<file path="src/rtl/rv32_pkg.sv">
// Shared rv32 pipeline types: the {pc, instr} pair carried from fetch to decode.
package rv32_pkg;

    typedef struct packed {
        logic [31:0] pc;
        logic [31:0] instr;
    } rv32_prefetch_entry_t;

    localparam int ENTRY_W = $bits(rv32_prefetch_entry_t);

    // Instruction addresses are word granular; the low two bits never reach the bus.
    function automatic logic [31:0] word_align(input logic [31:0] addr);
        return addr & 32'hFFFF_FFFC;
    endfunction

endpackage

</file>
<file path="src/rtl/rv32_fifo.sv">
// Generic synchronous FIFO with flush; power-of-two DEPTH so pointers wrap naturally.
module rv32_fifo #(
    parameter int WIDTH = 64,
    parameter int DEPTH = 4
) (
    input  logic                           clk,
    input  logic                           reset,
    input  logic                           flush,
    input  logic                           push,
    input  logic [WIDTH-1:0]               push_data,
    input  logic                           pop,
    output logic [WIDTH-1:0]               head_data,
    output logic                           full,
    output logic                           empty,
    output logic [$clog2(DEPTH+1)-1:0]     count
);

    localparam int PTR_W = $clog2(DEPTH);
    localparam int CNT_W = $clog2(DEPTH+1);

    logic [WIDTH-1:0] mem [DEPTH];
    logic [PTR_W-1:0] head;
    logic [PTR_W-1:0] tail;
    logic             do_push;
    logic             do_pop;

    assign full      = (count == CNT_W'(DEPTH));
    assign empty     = (count == '0);
    assign do_push   = push && !full;
    assign do_pop    = pop && !empty;
    assign head_data = mem[head];

    // Storage carries data only, so it is left out of reset.
    always_ff @(posedge clk) begin
        if (do_push && !flush) begin
            mem[tail] <= push_data;
        end
    end

    always_ff @(posedge clk) begin
        if (reset || flush) begin
            head  <= '0;
            tail  <= '0;
            count <= '0;
        end else begin
            if (do_push) begin
                tail <= tail + PTR_W'(1);
            end
            if (do_pop) begin
                head <= head + PTR_W'(1);
            end
            case ({do_push, do_pop})
                2'b10:   count <= count + CNT_W'(1);
                2'b01:   count <= count - CNT_W'(1);
                default: count <= count;
            endcase
        end
    end

endmodule

</file>
<file path="src/rtl/rv32_prefetch.sv">
// Instruction prefetch queue: sequential pc generator and single-outstanding bus
// master feeding a FIFO of {pc, instr} pairs toward decode.
module rv32_prefetch
    import rv32_pkg::*;
#(
    parameter logic [31:0] RESET_VECTOR = 32'b0,
    parameter int          DEPTH        = 4
) (
    input  logic                       clk,
    input  logic                       reset,
    input  logic                       flush_in,
    input  logic [31:0]                flush_pc_in,
    input  logic                       stall_in,
    output logic [31:0]                instr_address_out,
    output logic                       instr_read_out,
    input  logic [31:0]                instr_read_value_in,
    input  logic                       instr_ready_in,
    output logic                       valid_out,
    output logic [31:0]                pc_out,
    output logic [31:0]                instr_out,
    output logic [$clog2(DEPTH+1)-1:0] count_out
);

    localparam int CNT_W = $clog2(DEPTH+1);

    logic [31:0]          fetch_pc;
    logic                 fifo_full;
    logic                 fifo_empty;
    logic [CNT_W-1:0]     fifo_count;
    logic                 push;
    logic                 pop;
    rv32_prefetch_entry_t push_entry;
    rv32_prefetch_entry_t head_entry;

    // The request depends only on registered occupancy, never on ready or pop.
    assign instr_read_out    = !reset && !flush_in && !fifo_full;
    assign instr_address_out = fetch_pc;
    assign push              = instr_read_out && instr_ready_in;
    assign pop               = valid_out && !stall_in;

    assign push_entry.pc    = fetch_pc;
    assign push_entry.instr = instr_read_value_in;

    assign valid_out = !reset && !fifo_empty;
    assign count_out = reset ? '0 : fifo_count;
    assign pc_out    = head_entry.pc;
    assign instr_out = head_entry.instr;

    always_ff @(posedge clk) begin
        if (reset) begin
            fetch_pc <= word_align(RESET_VECTOR);
        end else if (flush_in) begin
            fetch_pc <= word_align(flush_pc_in);
        end else if (push) begin
            fetch_pc <= fetch_pc + 32'd4;
        end
    end

    rv32_fifo #(
        .WIDTH (ENTRY_W),
        .DEPTH (DEPTH)
    ) u_fifo (
        .clk       (clk),
        .reset     (reset),
        .flush     (flush_in),
        .push      (push),
        .push_data (push_entry),
        .pop       (pop),
        .head_data (head_entry),
        .full      (fifo_full),
        .empty     (fifo_empty),
        .count     (fifo_count)
    );

endmodule

</file>
<file path="config.mk">
export PLATFORM = ihp-sg13g2
export DESIGN_NAME = rv32_prefetch
export DESIGN_NICKNAME = d
export VERILOG_FILES = /design/src/rtl/rv32_pkg.sv /design/src/rtl/rv32_fifo.sv /design/src/rtl/rv32_prefetch.sv
export SDC_FILE = /design/constraint.sdc
export NUM_CORES = 1
export LEC_CHECK = 0
export BUFFER_PORTS_ARGS = -buffer_cell sg13g2_buf_1
export CAP_MARGIN = 0
export CORE_MARGIN = 30
export CORE_UTILIZATION = 52
export DETAILED_ROUTE_END_ITERATION = 10
export GPL_ROUTABILITY_DRIVEN = 0
export PLACE_DENSITY_LB_ADDON = 0.2
export SYNTH_ARGS = -nofsm -noshare
export SYNTH_HDL_FRONTEND = slang
export SYNTH_SLANG_ARGS = --single-unit
</file>
<file path="constraint.sdc">
create_clock -name clk -period 1.2 [get_ports clk]
set_input_delay 0.12 -clock clk [delete_from_list [all_inputs] [get_ports clk]]
set_output_delay 0.12 -clock clk [all_outputs]
set_load 0.05 [all_outputs]
</file>
==> key figures <==
Critical path
  – Type of origin of the critical path: flip-flop
  – CP endpoint kind: flip-flop
  – Reg2Reg Launch Point: instr_address_out[8]
  – Arr. time, crit path: 1.44 ns
  – CP startpoint: instr_address_out[8]
  – Length in cells of the worst reg-to-reg path: 8
  – Critical path required time: 1.38 ns
  – Setup CP Type: flip-flop to flip-flop
  – Highest net fanout along the worst path: 5

CTS
  – Clock buffer depth: 3
  – Number of clock sinks: 287
  – Clock latency on the worst-skew pair: 0.30 ns
  – Cell at the root of the clock tree: sg13g2_buf_8
  – Number of buffers added by the clock tree synthesis step: 45
  – Deepest level of the CTS H-tree: 3
  – Worst-path clk slew: 0.02 ns
  – TritonCTS clock tree: done

Drt
  – WL/cell: 31.1 µm
  – Drt initial violations: 343
  – Final antenna-violating net count: 0
  – Detail-routed via count per cell: 5.58
  – Uppermost layer routed: Metal4
  – Metal4 routed wirelength: 587 µm
  – Metal3 layer wire length in the routed design: 20500 µm
  – Via total after detailed routing: 8443
  – First drt pass iteration count: 4
  – DRT Metal2 WL: 26000 µm
  – Routed Wire Length: 47000 µm
  – DRC violations left: 0

GRT
  – Overflow left after global routing: 0
  – Largest net degree at the start of global routing: 9
  – First-pass GRT wire length: 70200 µm
  – Via count of the first global-routing pass: 9338
  – Number of antenna violations at the first check in global routing: 0
  – Total routing usage reported by global routing: 7.92%

STA
  – Final setup violation count: 41
  – Max frequency: 790 MHz
  – Number of max-fanout violations in the final report: 0
  – Relative slew margins: 88.4%
  – Post-route worst setup slack: -0.0654 ns
  – Transition at the pin with the smallest max-transition slack: 0.290 ns
  – Portion of the clock cycle consumed by the worst path in the final layout: 105%
  – Final hold vios: 0
  – Hold WS: 0.0325 ns
  – RSZ-0062 raised after global routing: true
  – Total Negative Setup Slacks: -0.778 ns
  – Max Transition Viols Final: 0
  – Skew final: 0.00777 ns
  – Min Clock Period, post-route: 1.27 ns

Floorplan
  – Number of rows in the core area: 57
  – Die Ht: 277 µm
  – N_taps: 0
  – Initial core utilization: 52.5%
  – Area of the die: 76900 µm²
  – Count of pins on the block boundary: 170
  – X dimension of the die: 277 µm
  – Core region area: 46700 µm²

Logic synthesis
  – Netlist cell types: 35
  – Synth Register Bits: 287
  – Share of synthesized area occupied by flip-flops and latches: 57.3%
  – Yosys Warn Count: 1
  – Post-synthesis cell area: 24500 µm²
  – Cells after Synth: 911
  – Mean cell area of the mapped netlist: 26.9 µm²

Power and ir drop
  – Power per unit of standard cell area: 796 nW/µm²
  – Static Leak: 1170 nW
  – VDD IR max: 0.0119 V

Place
  – Post-detailed-placement cell area: 29300 µm²
  – Post-Place Setup Slack: -0.122 ns
  – Port-buffer cells: 163
  – Detailed Place HPWL: 35400 µm

Finish
  – Share of final-layout standard cells stronger than drive strength 1: 17.9%
  – Fin nets: 1580
  – Area Growth Syn to Fin: 33.9%
  – Final design utilization: 70.3%
  – Total inserted antenna cells: 0
  – Post-route design area: 32900 µm²

Min path
  – Worst hold path depth: 3
  – Worst hold path type: input port to flip-flop
  – Startpoint of the worst hold path: flush_pc_in[10]

Flow run
  – Max-Cap Viols: 0

Status
  – Violated checks: setup timing
  – Status: finished, violations left
==> state kept, by name (all words and copies together), names as in the netlist, named ones only <==
register           count
u_fifo.count           3
u_fifo.mem           248
instr_address_out     30
u_fifo.tail            2
u_fifo.head            2
==> routing by layer <==
layer | track usage [%] | vias up
Metal5 | 0 | -
Metal4 | 0.0503 | 0
Metal3 | 12.9 | 93
Metal2 | 19.4 | 3820
Metal1 | - | 4530
==> synthesized netlist by cell type <==
library cell	number	area [µm²]
sg13g2_nand3b_1	2	25.4
sg13g2_tiehi	1	7.26
sg13g2_nand3_1	11	99.8
sg13g2_xnor2_1	17	247
sg13g2_nor3_2	2	32.7
sg13g2_nor4_1	6	65.3
sg13g2_nand2_1	14	102
sg13g2_and2_2	1	10.9
sg13g2_buf_1	40	290
sg13g2_nor4_2	2	43.5
sg13g2_or4_1	3	43.5
sg13g2_a22oi_1	4	43.4
sg13g2_and3_1	1	12.7
sg13g2_inv_1	8	43.5
sg13g2_buf_4	7	102
sg13g2_or2_1	6	54.4
sg13g2_nor2b_1	4	36.3
sg13g2_nor2_2	1	10.9
sg13g2_a21oi_2	2	29.0
sg13g2_and2_1	6	54.4
sg13g2_nand4_1	18	196
sg13g2_xor2_1	16	232
sg13g2_mux4_1	62	2360
sg13g2_and4_1	2	29.0
sg13g2_buf_16	6	272
sg13g2_a21o_1	1	12.7
sg13g2_dfrbpq_1	287	14100
sg13g2_buf_2	22	200
sg13g2_buf_8	23	543
sg13g2_nor2_1	19	138
sg13g2_o21ai_1	29	263
sg13g2_mux2_1	250	4540
sg13g2_tielo	1	7.26
sg13g2_a21oi_1	29	263
sg13g2_nor3_1	8	72.6
==> per-stage QoR <==
step                      instances  power, mW
after detailed placement       1423       18.0
after global routing           1514       26.9
after global placement         1423       18.0
final                          1514       26.2
after floorplan                1200       16.6
after CTS                      1497       26.2
==> cells by family after synthesis <==
group	after synthesis	synth area share, %
AOI/OAI and AO/OA	65	2.49
xor gates and xnor gates	33	1.95
buffers and inverters	106	5.91
DFF	287	57.3
muxes	312	28.1
other	2	0.0592
and+or+nand+nor	106	4.18
==> cell type report <==
| class | count | area, µm² |
|---|---|---|
| fillers | 1918 | 13900 |
| inverters | 8 | 43.5 |
| tie cells | 291 | 2110 |
| flip-flops and latches | 287 | 14100 |
| clock inverters | 1 | 5.44 |
| repair buffers | 362 | 5430 |
| multi-input cells | 516 | 9130 |
| clock buffers | 49 | 2030 |
==> report_power, final <==
| part | internal, mW | switching (mW) |
|---|---|---|
| Combinational | 1.76 | 1.67 |
| Sequential | 14.2 | 0.335 |
| Clock | 5.38 | 2.78 |
==> path summary, 6_finish.rpt <==
| kind | endpoint | slack [ns] |
|---|---|---|
| max | instr_address_out[27] | -0.07 |
| min | instr_address_out[10] | 0.03 |
| max reg2reg | instr_address_out[27] | -0.07 |
| min reg2reg | u_fifo.mem[1][4] | 0.31 |
==> worst max-delay path: stages (launching register included) <==
cell and delay (ns):
sg13g2_dfrbpq_2 0.18, sg13g2_nand4_1 0.14, sg13g2_buf_2 0.13, sg13g2_buf_8 0.08, sg13g2_nor3_2 0.16, sg13g2_buf_2 0.14
sg13g2_nand4_1 0.11, sg13g2_xor2_1 0.13, sg13g2_o21ai_1 0.08
==> layout by cell type (no fill, tap or decap), drive strengths merged, types with 6 or more instances in the layout <==
cell         count
a21oi           31
and2             7
buf            395
dfrbpq         287
dlygate4sd3     16
inv              9
mux2           250
mux4            62
nand2           14
nand3           11
nand4           18
nor2            20
nor3            10
nor4             8
o21ai           29
or2              6
tiehi          287
xnor2           17
xor2            16
==> timing repair <==
item,in CTS,in global routing
setup buffers,10,16
hold buffers,14,2
pin swaps,11,25
setup endpoints to repair,122,283
resized for setup,40,76
endpoints found under the hold margin,14,2
gates cloned,0,0
Power figures use the tool's default switching activity.
